## config.mk

```make
export PLATFORM = ihp-sg13g2
export DESIGN_NAME = mc_riscv_controller
export DESIGN_NICKNAME = d
export VERILOG_FILES = /design/src/rtl/mc_riscv_pkg.sv /design/src/rtl/mc_riscv_controller_branch_cond.sv /design/src/rtl/mc_riscv_controller.sv
export SDC_FILE = /design/constraint.sdc
export NUM_CORES = 1
export LEC_CHECK = 0
export BUFFER_PORTS_ARGS = -buffer_cell sg13g2_buf_2
export CAP_MARGIN = 30
export CORE_AREA = 20 20 88 91
export DETAILED_ROUTE_END_ITERATION = 6
export DIE_AREA = 0 0 108 111
export PLACE_DENSITY = 0.72
export SLEW_MARGIN = 20
export SYNTH_ARGS = -nofsm -noshare
export SYNTH_HDL_FRONTEND = slang
export SYNTH_SLANG_ARGS = --single-unit
```

## constraint.sdc

```tcl
create_clock -name clk -period 1.8 [get_ports clk]
set_input_delay 0.36 -clock clk [delete_from_list [all_inputs] [get_ports clk]]
set_output_delay 0.36 -clock clk [all_outputs]
set_load 0.02 [all_outputs]
```

## src/rtl/mc_riscv_pkg.sv

```systemverilog
// Shared encodings for the multicycle RV32I controller: opcodes, FSM states,
// datapath select codes and the decode-stage dispatch function.
package mc_riscv_pkg;

    localparam logic [6:0] OP_LOAD   = 7'b0000011;
    localparam logic [6:0] OP_STORE  = 7'b0100011;
    localparam logic [6:0] OP_RTYPE  = 7'b0110011;
    localparam logic [6:0] OP_ITYPE  = 7'b0010011;
    localparam logic [6:0] OP_BRANCH = 7'b1100011;
    localparam logic [6:0] OP_JAL    = 7'b1101111;
    localparam logic [6:0] OP_JALR   = 7'b1100111;
    localparam logic [6:0] OP_LUI    = 7'b0110111;

    typedef enum logic [3:0] {
        S_FETCH, S_DECODE, S_MEMADR, S_MEMREAD, S_MEMWB, S_MEMWRITE, S_EXECR,
        S_EXECI, S_LUI, S_ALUWB, S_BRANCH, S_JALR_ADR, S_JAL, S_ILLEGAL
    } state_e;

    localparam logic [2:0] IMM_I = 3'b000;
    localparam logic [2:0] IMM_S = 3'b001;
    localparam logic [2:0] IMM_B = 3'b010;
    localparam logic [2:0] IMM_U = 3'b011;
    localparam logic [2:0] IMM_J = 3'b100;

    localparam logic [1:0] RES_ALUOUT = 2'b00;
    localparam logic [1:0] RES_DATA   = 2'b01;
    localparam logic [1:0] RES_ALURES = 2'b10;

    localparam logic [1:0] SRCA_PC    = 2'b00;
    localparam logic [1:0] SRCA_OLDPC = 2'b01;
    localparam logic [1:0] SRCA_RD1   = 2'b10;

    localparam logic [1:0] SRCB_RD2 = 2'b00;
    localparam logic [1:0] SRCB_IMM = 2'b01;
    localparam logic [1:0] SRCB_4   = 2'b10;

    localparam logic [1:0] ALUOP_ADD   = 2'b00;
    localparam logic [1:0] ALUOP_SUB   = 2'b01;
    localparam logic [1:0] ALUOP_FUNCT = 2'b10;
    localparam logic [1:0] ALUOP_PASSB = 2'b11;

    // State entered after DECODE for a given opcode.
    function automatic state_e op_next(logic [6:0] op);
        case (op)
            OP_LOAD, OP_STORE: return S_MEMADR;
            OP_RTYPE:          return S_EXECR;
            OP_ITYPE:          return S_EXECI;
            OP_BRANCH:         return S_BRANCH;
            OP_JAL:            return S_JAL;
            OP_JALR:           return S_JALR_ADR;
            OP_LUI:            return S_LUI;
            default:           return S_ILLEGAL;
        endcase
    endfunction

endpackage

```

## src/rtl/mc_riscv_controller_branch_cond.sv

```systemverilog
// Branch condition evaluation from funct3 and the ALU compare flags.
// Unsupported funct3 codes (BLTU/BGEU/reserved) resolve as not taken.
module mc_branch_cond (
    input  logic [2:0] funct3,
    input  logic       zero,
    input  logic       lt,
    output logic       take
);

    // Select the flag (or its inverse) that decides the branch.
    always_comb begin
        take = 1'b0;
        case (funct3)
            3'b000:  take = zero;
            3'b001:  take = !zero;
            3'b100:  take = lt;
            3'b101:  take = !lt;
            default: take = 1'b0;
        endcase
    end

endmodule

```

## src/rtl/mc_riscv_controller.sv

```systemverilog
// Multicycle RV32I controller: Moore FSM driving datapath selects/enables,
// memory request handshake and a watchdog on mem_ready.
// Optional macro MC_PERF_CNT_EN adds cycle/instret/stall counters.
module mc_riscv_controller
    import mc_riscv_pkg::*;
#(
    parameter int MEM_TIMEOUT = 16,
    parameter int CNT_W       = 32
) (
    input  logic       clk,
    input  logic       rst_n,
    input  logic [6:0] op,
    input  logic [2:0] funct3,
    input  logic       zero,
    input  logic       lt,
    input  logic       mem_ready,
    output logic       mem_req,
    output logic       PCWrite,
    output logic       AdrSrc,
    output logic       MemWrite,
    output logic       IRWrite,
    output logic [1:0] ResultSrc,
    output logic [1:0] ALUSrcA,
    output logic [1:0] ALUSrcB,
    output logic [1:0] ALUOp,
    output logic [2:0] ImmSrc,
    output logic       RegWrite,
    output logic       instr_done,
    output logic       illegal,
    output logic       bus_error
`ifdef MC_PERF_CNT_EN
    ,
    output logic [CNT_W-1:0] cycle_cnt,
    output logic [CNT_W-1:0] instret_cnt,
    output logic [CNT_W-1:0] stall_cnt
`endif
);

    localparam int WD_W = (MEM_TIMEOUT < 2) ? 1 : $clog2(MEM_TIMEOUT + 1);

    state_e          state_q, state_d;
    logic [WD_W-1:0] wd_cnt_q, wd_cnt_d;
    logic [WD_W:0]   wd_inc;
    logic            illegal_q, illegal_d;
    logic            bus_error_q, bus_error_d;
    logic            take;

    mc_branch_cond u_branch_cond (
        .funct3 (funct3),
        .zero   (zero),
        .lt     (lt),
        .take   (take)
    );

    // Next state, Moore outputs and memory watchdog.
    always_comb begin
        state_d     = state_q;
        illegal_d   = illegal_q;
        bus_error_d = bus_error_q;
        wd_cnt_d    = '0;
        wd_inc      = {1'b0, wd_cnt_q} + 1'b1;
        mem_req     = 1'b0;
        PCWrite     = 1'b0;
        AdrSrc      = 1'b0;
        MemWrite    = 1'b0;
        IRWrite     = 1'b0;
        ResultSrc   = RES_ALUOUT;
        ALUSrcA     = SRCA_PC;
        ALUSrcB     = SRCB_RD2;
        ALUOp       = ALUOP_ADD;
        ImmSrc      = IMM_I;
        RegWrite    = 1'b0;
        instr_done  = 1'b0;
        case (state_q)
            S_FETCH: begin
                mem_req   = 1'b1;
                ALUSrcB   = SRCB_4;
                ResultSrc = RES_ALURES;
                if (mem_ready) begin
                    IRWrite = 1'b1;
                    PCWrite = 1'b1;
                    state_d = S_DECODE;
                end
            end
            S_DECODE: begin
                ALUSrcA = SRCA_OLDPC;
                ALUSrcB = SRCB_IMM;
                ImmSrc  = IMM_B;
                state_d = op_next(op);
                if (op_next(op) == S_ILLEGAL) illegal_d = 1'b1;
            end
            S_MEMADR: begin
                ALUSrcA = SRCA_RD1;
                ALUSrcB = SRCB_IMM;
                // IR still holds the instruction, so op selects load vs store.
                if (op == OP_STORE) begin
                    ImmSrc  = IMM_S;
                    state_d = S_MEMWRITE;
                end else begin
                    state_d = S_MEMREAD;
                end
            end
            S_MEMREAD: begin
                mem_req = 1'b1;
                AdrSrc  = 1'b1;
                if (mem_ready) state_d = S_MEMWB;
            end
            S_MEMWB: begin
                ResultSrc  = RES_DATA;
                RegWrite   = 1'b1;
                instr_done = 1'b1;
                state_d    = S_FETCH;
            end
            S_MEMWRITE: begin
                mem_req  = 1'b1;
                AdrSrc   = 1'b1;
                MemWrite = 1'b1;
                if (mem_ready) begin
                    instr_done = 1'b1;
                    state_d    = S_FETCH;
                end
            end
            S_EXECR: begin
                ALUSrcA = SRCA_RD1;
                ALUOp   = ALUOP_FUNCT;
                state_d = S_ALUWB;
            end
            S_EXECI: begin
                ALUSrcA = SRCA_RD1;
                ALUSrcB = SRCB_IMM;
                ALUOp   = ALUOP_FUNCT;
                state_d = S_ALUWB;
            end
            S_LUI: begin
                ALUSrcB = SRCB_IMM;
                ImmSrc  = IMM_U;
                ALUOp   = ALUOP_PASSB;
                state_d = S_ALUWB;
            end
            S_ALUWB: begin
                RegWrite   = 1'b1;
                instr_done = 1'b1;
                state_d    = S_FETCH;
            end
            S_BRANCH: begin
                ALUSrcA    = SRCA_RD1;
                ALUOp      = ALUOP_SUB;
                PCWrite    = take;
                instr_done = 1'b1;
                state_d    = S_FETCH;
            end
            S_JALR_ADR: begin
                ALUSrcA = SRCA_RD1;
                ALUSrcB = SRCB_IMM;
                state_d = S_JAL;
            end
            S_JAL: begin
                // Target already in ALUOut; ALU forms the link value OldPC+4.
                ALUSrcA = SRCA_OLDPC;
                ALUSrcB = SRCB_4;
                PCWrite = 1'b1;
                state_d = S_ALUWB;
            end
            S_ILLEGAL: state_d = S_ILLEGAL;
            default:   state_d = S_ILLEGAL;
        endcase

        // Watchdog counts unanswered request cycles; any non-waiting cycle clears it.
        if (mem_req && !mem_ready) begin
            wd_cnt_d = wd_inc[WD_W-1:0];
            if (MEM_TIMEOUT != 0 && 32'(wd_inc) >= 32'(MEM_TIMEOUT)) begin
                bus_error_d = 1'b1;
                state_d     = S_ILLEGAL;
                wd_cnt_d    = '0;
            end
        end

        // Reset must silence the bus immediately, not at the next edge.
        if (!rst_n) begin
            mem_req    = 1'b0;
            PCWrite    = 1'b0;
            AdrSrc     = 1'b0;
            MemWrite   = 1'b0;
            IRWrite    = 1'b0;
            ResultSrc  = 2'b00;
            ALUSrcA    = 2'b00;
            ALUSrcB    = 2'b00;
            ALUOp      = 2'b00;
            ImmSrc     = 3'b000;
            RegWrite   = 1'b0;
            instr_done = 1'b0;
        end
    end

    // State, sticky fault flags and watchdog counter.
    always_ff @(posedge clk or negedge rst_n) begin
        if (!rst_n) begin
            state_q     <= S_FETCH;
            wd_cnt_q    <= '0;
            illegal_q   <= 1'b0;
            bus_error_q <= 1'b0;
        end else begin
            state_q     <= state_d;
            wd_cnt_q    <= wd_cnt_d;
            illegal_q   <= illegal_d;
            bus_error_q <= bus_error_d;
        end
    end

    assign illegal   = illegal_q;
    assign bus_error = bus_error_q;

`ifdef MC_PERF_CNT_EN
    logic [CNT_W-1:0] cycle_cnt_q, cycle_cnt_d;
    logic [CNT_W-1:0] instret_cnt_q, instret_cnt_d;
    logic [CNT_W-1:0] stall_cnt_q, stall_cnt_d;

    // Free-running counters; they wrap naturally at 2^CNT_W.
    always_comb begin
        cycle_cnt_d   = cycle_cnt_q + 1'b1;
        instret_cnt_d = instret_cnt_q + CNT_W'(instr_done);
        stall_cnt_d   = stall_cnt_q + CNT_W'(mem_req && !mem_ready);
    end

    // Counter registers.
    always_ff @(posedge clk or negedge rst_n) begin
        if (!rst_n) begin
            cycle_cnt_q   <= '0;
            instret_cnt_q <= '0;
            stall_cnt_q   <= '0;
        end else begin
            cycle_cnt_q   <= cycle_cnt_d;
            instret_cnt_q <= instret_cnt_d;
            stall_cnt_q   <= stall_cnt_d;
        end
    end

    assign cycle_cnt   = cycle_cnt_q;
    assign instret_cnt = instret_cnt_q;
    assign stall_cnt   = stall_cnt_q;
`else
    logic cnt_w_unused;
    assign cnt_w_unused = (CNT_W > 0);
`endif

endmodule

```

==> qor.csv, run 1 <==
stage;metric;value;unit
run_status;outcome;completed;
grt;initial antenna violation count;0;
timing;Final min period;1590;ps
drt;Initial DRC Count;76;
drt;WL final;3950;um
grt;largest net degree at the start of global routing;9;
floorplanning;core area;0.00460;mm2
synthesis;main combinational cell family by area after synthesis;simple AND/OR/NAND/NOR gates;
power;Int Pwr;0.632;mW
timing;clock skew;1.94;ps
layout;fraction of layout cells with a size suffix above 1;22.5;%
drt;Post-DRT Antenna Nets;0;
drt;drc violations;0;
placement;pre-CTS setup slack;349;ps
synthesis;mux cell area share after synthesis;1.02;%
floorplanning;die width;108;um
critical_path;crit path DAT;1230;ps
power;Clock power frac;7.1;%
layout;Nets;199;
timing;RSZ-0062 raised after global routing;false;
layout;Fillers;310;
timing;setup tns final;0;ps
clocking;clk slew on worst S/H paths;60;ps
layout;fin cells;182;
placement;Placed Cells;179;
synthesis;register bit total from synthesis;10;
power;PD cells;516;mW/mm2
synthesis;Post-Syn Area;0.00179;mm2
timing;Final setup violation count;0;
timing;Slew headroom;91.3;%
clocking;Worst-Skew Late Latency;150;ps
critical_path;Critical Setup Path Class;register to output pin;
synthesis;synthesized instance count;144;
clocking;Sink Count;10;
clocking;Num CTS Buffers;3;
placement;hpwl dp;3350;um
timing;hold violation count in the final report;0;
critical_path;Worst path slowest cell;dfrbpq_1;
clocking;htree depth;1;
clocking;Root Driver;buf_2;
worst_hold_path;min-delay worst type;register to register;
timing;max-slew violations;0;
synthesis;largest cells by area after synthesis;dfrbpq_1 27%, a21oi_1 8.1%, o21ai_1 6.6%, nand2_1 6.1%, nor2_1 5.7%;
clocking;Setup Fix Bufs, Post-CTS;0;
power;switching part of the total power;40.5;%
critical_path;CP Max Fanout;8;
grt;grt ovf;0;
critical_path;CP cell instances;buf_1 > nor2b_2 > nor2b_1 > xnor2_1 > nand2_1 > a21oi_1 > buf_2;
drt;via count;1076;
synthesis;post-synthesis sequential area ratio;27.4;%
job;max cap viols;0;
layout;ant diodes;0;
synthesis;XOR/XNOR Fraction of Synth Area;4.87;%
power;Pleak;165;nW
clocking;hold_buf cts;0;
grt;global-route wire length before repair;6240;um
floorplanning;I/O pin total;35;
layout;area grow syn2layout;15.3;%
floorplanning;Vert. Die Dim;111;um
power;Logic pwr share;55.0;%
timing;crit share post-route;88.2;%
clocking;Max Buffers Root-to-Sink;2;
timing;WHS;314;ps
timing;Setup WS post-layout;212;ps
grt;GRT Total Usage;4.45;%
grt;vias in the first global route;1033;
floorplanning;Initial Util;38.8;%
drt;Via-to-Cell Ratio;5.91;
timing;max-fanout violation count;0;
power;Seq pwr share;37.9;%
power;Net Switching;0.431;mW
placement;RePlAce Congestion;0.552;
synthesis;Syn Nets;159;
clocking;Post-CTS Resized;0;
power;VDD IR-drop max;3.48;mV
synthesis;synthesized area per cell;12.4;um2
critical_path;critical path launch point type;register;
timing;max frequency;630;MHz
critical_path;Worst EP required;1440;ps
floorplanning;tap cell count;0;
synthesis;ys flop type;dfrbpq_1;
synthesis;compound-cell area share of the yosys netlist;17.4;%
critical_path;CP max stage delay;260;ps
synthesis;Synth cell types;31;
synthesis;synth warn;1;
placement;IO buf count;33;
timing;Least-Margin Pin Slew;219;ps
drt;DR WL/cell;21.7;um
drt;DR pass1 iterations;4;
floorplanning;FP Rows;18;
power;Pwr Total;1.06;mW
synthesis;top-area cell type share of the netlist area;27.4;%
synthesis;largest area contributor in the netlist;dfrbpq_1;
critical_path;nature of the critical path endpoint;output pin;
clocking;CTS tree;built;
synthesis;simple-gate portion of the synthesized area;40.0;%
floorplanning;die area;0.0120;mm2
## layout by cell type (no fill, tap or decap), drive strengths merged, types with 2 or more instances in the layout
cell / Yosys / final
and4: 2 / 2
xnor2: 2 / 2
nand4: 2 / 2
buf: 9 / 47
nor2b: 6 / 6
and2: 4 / 4
dfrbpq: 10 / 10
nor3: 9 / 9
inv: 5 / 5
nand2b: 6 / 6
a22oi: 3 / 3
nand2: 16 / 16
or2: 8 / 8
o21ai: 13 / 13
xor2: 4 / 4
nand3: 7 / 7
nand3b: 2 / 2
nor2: 15 / 15
a21oi: 16 / 16
## routing by layer
metal | routed length (um) | global-route usage, % | part of all wire [%] | vias to the layer above
Metal5 | 0 | 0 | 0 | -
Metal1 | - | - | - | 573
Metal4 | 51 | 0 | 1.3 | 0
Metal2 | 2300 | 12.0 | 58 | 488
Metal3 | 1600 | 6.59 | 40 | 15
## area by class of cell
| cell class | count | area, um2 | area share (%) |
|---|---|---|---|
| clock buffer | 3 | 27.2 | 1.32 |
| inverter | 5 | 27.2 | 1.32 |
| multi-input combinational | 119 | 1130 | 54.8 |
| sequential | 10 | 490 | 23.8 |
| tie | 1 | 7.26 | 0.352 |
| timing repair buffer | 44 | 379 | 18.4 |
## registers in the layout, indices dropped and copies added (netlist names)
name / flops
state_q: 4
wd_cnt_q: 4
bus_error: 1
illegal: 1
## per-stage QoR
stage	util (%)	instance area (um2)
final	44.8	2060
after detailed placement	44.2	2030
after global routing	44.8	2060
after global placement	44.2	2030
after CTS	44.8	2060
after floorplan	-	1790
## path summary, 6_finish.rpt
path                       depth (start not counted)  slack (ps)        from    endpoint
max reg2reg                                        7         620  state_q[0]   bus_error
max                                                7         210  state_q[3]  ALUSrcB[0]
min reg2reg                                        1         310     illegal     illegal
max in group asynchronous                          2        1120       rst_n   bus_error
min                                                1         310     illegal     illegal
min in group asynchronous                          2         570       rst_n  state_q[2]
## synth_stat cells, types with 3 or more instances
library cell and number:
nand2_1 15, and2_1 4, a21oi_1 16, nand2b_1 6, dfrbpq_1 10, o21ai_1 13, inv_1 5, buf_8 3
nand3_1 7, a22oi_1 3, or2_1 8, nor2b_1 5, nor2_1 14, xor2_1 4, nor3_1 7
## worst max-delay path: cells and delay by family, from the launching register on
kind,cells,cell delay (ps)
buffers and inverters,2,320
AND/OR/NAND/NOR,3,290
XOR/XNOR,1,110
flip-flops,1,260
AO/OA/AOI/OAI,1,90
## power by group through the flow
stage	clock network (mW)	registers, mW	logic (mW)
detailed placement	0	0.407	0.583
global placement	0	0.406	0.574
CTS	0.0782	0.402	0.585
finish	0.0752	0.403	0.585
floorplan	0	0.388	0.488
global route	0.0843	0.406	0.644
## logic make-up (layout without fill, tap and decap cells)
| group | Yosys count | count (layout) |
|---|---|---|
| other cells | 1 | 1 |
| compound gates | 33 | 33 |
| flops | 10 | 10 |
| mux | 1 | 1 |
| buf+inv | 14 | 52 |
| xor+xnor | 6 | 6 |
| simple gates | 79 | 79 |
No activity file was read; power rests on OpenSTA's default activity.
==> inputs of run 2 (changes only) <==
--- a/config.mk
+++ b/config.mk
@@ -7,10 +7,10 @@
 export LEC_CHECK = 0
 export BUFFER_PORTS_ARGS = -buffer_cell sg13g2_buf_2
 export CAP_MARGIN = 30
-export CORE_AREA = 20 20 88 91
+export CORE_AREA = 20 20 87 90
 export DETAILED_ROUTE_END_ITERATION = 6
-export DIE_AREA = 0 0 108 111
-export PLACE_DENSITY = 0.72
+export DIE_AREA = 0 0 107 110
+export PLACE_DENSITY = 0.74
 export SLEW_MARGIN = 20
 export SYNTH_ARGS = -nofsm -noshare
 export SYNTH_HDL_FRONTEND = slang
==> run 2 against run 1 <==
Against the previous run:
- utilization is 3.5 points higher
- worst setup slack improved by 56 ps
- flip-flop and latch count unchanged
- total power increased by 1.9%
- critical path type unchanged
- clock power is 2% higher
- sequential power about the same
- fmax grew 3.6%
- via count increased by 3.5%
- register-to-register slack got worse by 40 ps
- critical path depth shrank 1
- global-route usage grew 0.56 points
==> qor.csv, run 2 (synthesized netlist as in run 1, its figures left out) <==
stage;metric;value;unit;change
layout;fin cells;183;;was 182
drt;DR WL/cell;23.3;um;was 21.7 um
timing;Final setup violation count;0;;unchanged
clocking;Worst-Skew Late Latency;160;ps;was 150 ps
critical_path;Worst EP required;1440;ps;about the same
floorplanning;die width;107;um;was 108 um
clocking;hold_buf cts;0;;unchanged
layout;Final Cell Area;0.00207;mm2;was 0.00206 mm2
timing;max-slew violations;0;;unchanged
drt;DR pass1 iterations;4;;unchanged
layout;Top Registers;state_q x4, wd_cnt_q x4;;unchanged
power;VDD IR-drop max;5.75;mV;was 3.48 mV
timing;Slew headroom;91.6;%;was 91.3%
clocking;CTS tree;built;;unchanged
timing;crit share post-route;85.1;%;was 88.2%
layout;Final Core Density;48.2;%;was 44.8%
power;Pwr Total;1.08;mW;was 1.06 mW
clocking;Num CTS Buffers;3;;unchanged
drt;Post-DRT Antenna Nets;0;;unchanged
power;Pleak;146;nW;was 165 nW
critical_path;critical path launch point type;register;;unchanged
grt;initial antenna violation count;0;;unchanged
floorplanning;I/O pin total;35;;unchanged
drt;WL final;4260;um;was 3950 um
grt;global-route wire length before repair;6660;um;was 6240 um
floorplanning;core area;0.00429;mm2;was 0.00460 mm2
critical_path;crit path DAT;1170;ps;was 1230 ps
critical_path;Reg-to-Reg Start;state_q[1];;was state_q[0]
timing;hold violation count in the final report;0;;unchanged
critical_path;CP Max Fanout;7;;was 8
critical_path;CP max stage delay;250;ps;was 260 ps
drt;Via-to-Cell Ratio;6.09;;was 5.91
timing;Final min period;1530;ps;was 1590 ps
layout;ant diodes;0;;unchanged
clocking;htree depth;1;;unchanged
layout;Nets;200;;was 199
timing;WHS;318;ps;was 314 ps
critical_path;CP cell instances;buf_1 > nor2_1 > nand2_1 > nor3_2 > and2_1 > buf_2;;was buf_1 > nor2b_2 > nor2b_1 > xnor2_1 > nand2_1 > a21oi_1 > buf_2
floorplanning;FP Rows;17;;was 18
clocking;Max Buffers Root-to-Sink;2;;unchanged
clocking;Root Driver;buf_2;;unchanged
critical_path;Critical Setup Path Class;register to output pin;;unchanged
worst_hold_path;min-delay worst type;register to register;;unchanged
timing;Least-Margin Pin Slew;212;ps;was 219 ps
critical_path;nature of the critical path endpoint;output pin;;unchanged
drt;drc violations;0;;unchanged
grt;vias in the first global route;1097;;was 1,033
critical_path;Reg2Reg Setup Slack;580;ps;was 620 ps
placement;DP Area;0.00204;mm2;was 0.00203 mm2
timing;Setup WS post-layout;268;ps;was 212 ps
layout;most common cell after layout, fill and taps aside;buf_2;;unchanged
timing;setup tns final;0;ps;unchanged
layout;fraction of layout cells with a size suffix above 1;22.4;%;was 22.5%
layout;commonest cells after routing, fill and taps aside;36 x buf_2, 16 x a21oi_1, 15 x nand2_1;;unchanged
run_status;outcome;completed;;unchanged
grt;GRT Total Usage;5.01;%;was 4.45%
job;max cap viols;0;;unchanged
clocking;Post-CTS Resized;0;;unchanged
timing;clock skew;4.01;ps;was 1.94 ps
floorplanning;die area;0.0118;mm2;was 0.0120 mm2
timing;max-fanout violation count;0;;unchanged
drt;via count;1114;;was 1,076
placement;hpwl dp;3560;um;was 3350 um
placement;pre-CTS setup slack;345;ps;was 349 ps
power;PD cells;524;mW/mm2;was 516 mW/mm2
timing;RSZ-0062 raised after global routing;false;;unchanged
critical_path;Worst path slowest cell;dfrbpq_1;;unchanged
placement;IO buf count;33;;unchanged
placement;Placed Cells;180;;was 179
placement;RePlAce Congestion;0.515;;was 0.552
worst_hold_path;hold path start;illegal;;unchanged
layout;area grow syn2layout;15.7;%;was 15.3%
floorplanning;Initial Util;41.7;%;was 38.8%
grt;grt ovf;0;;unchanged
clocking;Sink Count;10;;unchanged
clocking;clk slew on worst S/H paths;60;ps;about the same
floorplanning;tap cell count;0;;unchanged
timing;max frequency;653;MHz;was 630 MHz
floorplanning;Vert. Die Dim;110;um;was 111 um
drt;Initial DRC Count;99;;was 76
clocking;Setup Fix Bufs, Post-CTS;0;;unchanged
critical_path;crit path from;state_q[0];;was state_q[3]
grt;largest net degree at the start of global routing;9;;unchanged
-- run 2: changes by cell type in the layout (fill, tap and decap cells not counted), sizes merged --
cell	previous run	this run
buf	47	48
-- run 2: cell type report --
type | instances | area (um2)
sequential | 10 | 490
timing repair buffer | 45 | 386
tie | 1 | 7.26
fill | 264 | 2220
inverter | 5 | 27.2
multi-input combinational | 119 | 1130
clock buffer | 3 | 27.2
-- run 2: power by group --
part           internal, mW  switching [mW]  total, mW
registers             0.362          0.0396      0.402
clock network        0.0331          0.0433     0.0765
logic                 0.240           0.365      0.605
total                 0.636           0.448       1.08
-- run 2: worst max-delay path: cells and delay by family, from the launching register on --
kind / cells / cell delay [ps]
simple gates: 4 / 530
flops: 1 / 250
buf+inv: 2 / 240
-- run 2: worst paths after layout --
| check | to | cells past startpoint |
|---|---|---|
| setup / recovery | IRWrite | 6 |
| hold / removal | illegal | 1 |
| setup reg to reg | bus_error | 6 |
| hold reg to reg | illegal | 1 |
| max in group asynchronous | bus_error | 2 |
| min in group asynchronous | state_q[3] | 1 |
-- run 2: layer usage --
metal,track usage (%),part of all wire [%],wire (um),vias to the layer above
Metal1,-,-,-,574
Metal2,14.0,58,2490,500
Metal3,6.66,37,1600,40
Metal4,0.161,4.2,180,0
Metal5,0,0,0,-
==> inputs of run 3 (changes only) <==
==> constraint.sdc (replaced) <==
create_clock -name clk -period 1.75 [get_ports clk]
set_input_delay 0.35 -clock clk [delete_from_list [all_inputs] [get_ports clk]]
set_output_delay 0.35 -clock clk [all_outputs]
set_load 0.02 [all_outputs]
==> run 3 against run 2 <==
Against the previous run:
- global-route usage decreased by 0.18 points
- wire length decreased by 5.4%
- worst hold slack got worse by 3.0 ps
- flip-flop and latch count unchanged
- register-to-register slack got worse by 30 ps
- cell count unchanged
- combinational power increased by 2%
- via count decreased by 2.0%
- utilization unchanged
- die area unchanged
- worst setup slack got worse by 55 ps
- non-clock buffer count unchanged
- largest cell class unchanged
- largest power group unchanged
==> qor.csv, run 3 (synthesized netlist as in run 1, its figures left out) <==
stage;metric;value;unit;change
power;switching part of the total power;40.8;%;was 41.3%
timing;max-slew violations;0;;unchanged
placement;RePlAce Congestion;0.516;;was 0.515
critical_path;CP Max Fanout;6;;was 7
timing;Final min period;1540;ps;
floorplanning;I/O pin total;35;;unchanged
timing;setup tns final;0;ps;unchanged
worst_hold_path;min-delay worst type;register to register;;unchanged
grt;vias in the first global route;1071;;was 1,097
clocking;clk slew on worst S/H paths;50;ps;was 60 ps
layout;ant diodes;0;;unchanged
floorplanning;die width;107;um;unchanged
power;Clock power frac;7.0;%;was 7.1%
layout;Top Registers;state_q x4, wd_cnt_q x4;;unchanged
clocking;Worst-Skew Late Latency;160;ps;about the same
placement;hpwl dp;3430;um;was 3560 um
timing;max frequency;651;MHz;
clocking;Sink Count;10;;unchanged
floorplanning;core area;0.00429;mm2;unchanged
drt;Via-to-Cell Ratio;5.97;;was 6.09
grt;largest net degree at the start of global routing;9;;unchanged
placement;IO buf count;33;;unchanged
clocking;Num CTS Buffers;3;;unchanged
floorplanning;tap cell count;0;;unchanged
grt;GRT Total Usage;4.83;%;was 5.01%
layout;most common cell after layout, fill and taps aside;buf_2;;unchanged
timing;clock skew;2.96;ps;was 4.01 ps
clocking;Root Driver;buf_2;;unchanged
timing;RSZ-0062 raised after global routing;false;;unchanged
floorplanning;die area;0.0118;mm2;unchanged
floorplanning;Initial Util;41.7;%;unchanged
job;max cap viols;0;;unchanged
clocking;Post-CTS Resized;0;;unchanged
timing;hold violation count in the final report;0;;unchanged
critical_path;Critical Setup Path Class;register to output pin;;unchanged
placement;DP Area;0.00204;mm2;unchanged
clocking;Max Buffers Root-to-Sink;2;;unchanged
power;Seq pwr share;37.2;%;was 37.1%
layout;Final Cell Area;0.00207;mm2;unchanged
critical_path;Worst EP required;1400;ps;was 1440 ps
run_status;outcome;completed;;unchanged
drt;drc violations;0;;unchanged
critical_path;critical path launch point type;register;;unchanged
power;Logic pwr share;55.8;%;about the same
clocking;Setup Fix Bufs, Post-CTS;0;;unchanged
drt;WL final;4030;um;was 4260 um
layout;area grow syn2layout;15.7;%;unchanged
critical_path;Reg2Reg Setup Slack;550;ps;was 580 ps
layout;Fillers;285;;was 264
drt;Initial DRC Count;78;;was 99
timing;Final setup violation count;0;;unchanged
power;Pleak;143;nW;was 146 nW
layout;fraction of layout cells with a size suffix above 1;22.4;%;unchanged
floorplanning;FP Rows;17;;unchanged
power;VDD IR-drop max;6.97;mV;was 5.75 mV
critical_path;crit path DAT;1190;ps;was 1170 ps
drt;via count;1092;;was 1,114
clocking;CTS tree;built;;unchanged
layout;Nets;200;;unchanged
timing;Slew headroom;91.5;%;was 91.6%
critical_path;nature of the critical path endpoint;output pin;;unchanged
grt;grt ovf;0;;unchanged
power;PD cells;534;mW/mm2;was 524 mW/mm2
clocking;hold_buf cts;0;;unchanged
timing;Least-Margin Pin Slew;213;ps;was 212 ps
power;Net Switching;0.451;mW;was 0.448 mW
grt;initial antenna violation count;0;;unchanged
timing;max-fanout violation count;0;;unchanged
drt;Post-DRT Antenna Nets;0;;unchanged
grt;global-route wire length before repair;6470;um;was 6660 um
drt;DR pass1 iterations;4;;unchanged
clocking;htree depth;1;;unchanged
power;Int Pwr;0.654;mW;was 0.636 mW
layout;commonest cells after routing, fill and taps aside;36 x buf_2, 16 x a21oi_1, 15 x nand2_1;;unchanged
floorplanning;Vert. Die Dim;110;um;unchanged
drt;DR WL/cell;22.0;um;was 23.3 um
timing;crit share post-route;87.8;%;
-- run 3: cell counts in the layout (fill, tap and decap cells not counted) --
Identical to the previous run, type by type.
-- run 3: cell type report --
type,count,area [um2],area share [%]
flip-flops and latches,10,490,23.7
multi-input cells,119,1130,54.6
repair buffers,45,386,18.7
tie cells,1,7.26,0.351
clock buffers,3,27.2,1.32
inverters,5,27.2,1.32
-- run 3: power by group through the flow --
stage | sequential, mW | clock [mW] | combinational [mW]
finish | 0.411 | 0.0772 | 0.616
global route | 0.418 | 0.0857 | 0.680
CTS | 0.412 | 0.0791 | 0.618
detailed placement | 0.417 | 0 | 0.614
global placement | 0.415 | 0 | 0.601
floorplan | 0.399 | 0 | 0.502
-- run 3: per-stage QoR --
stage	utilization, %	setup slack (ps)	power, mW	hold WS [ps]	instances
final	48.2	213	1.10	315	183
after global routing	48.2	93.6	1.18	338	183
after detailed placement	47.6	323	1.03	299	180
after global placement	47.6	342	1.02	298	180
after CTS	48.2	225	1.11	319	183
after floorplan	-	490	0.902	282	144
-- run 3: path summary, 6_finish.rpt --
kind	endpoint	cells after the start	startpoint
min	bus_error	1	bus_error
min reg2reg	bus_error	1	bus_error
min in group asynchronous	state_q[3]	1	rst_n
max	ALUSrcB[0]	7	state_q[3]
max reg2reg	state_q[0]	7	state_q[2]
max in group asynchronous	illegal	2	rst_n
-- run 3: layer usage --
metal   routed length [um]  share of wire, %  global-route usage, %  vias up
Metal3                1560                39                   6.56       28
Metal4                 110               2.7                      0        0
Metal2                2360                59                   13.5      491
Metal5                   0                 0                      0        -
Metal1                   -                 -                      -      573
-- run 3: worst max-delay path: stages, from the launching register on --
cell and delay [ps]:
dfrbpq_1 250, buf_1 170, nor2b_2 100, nor2b_1 120, xnor2_1 110, nand2_1 70
a21oi_1 90, buf_2 120
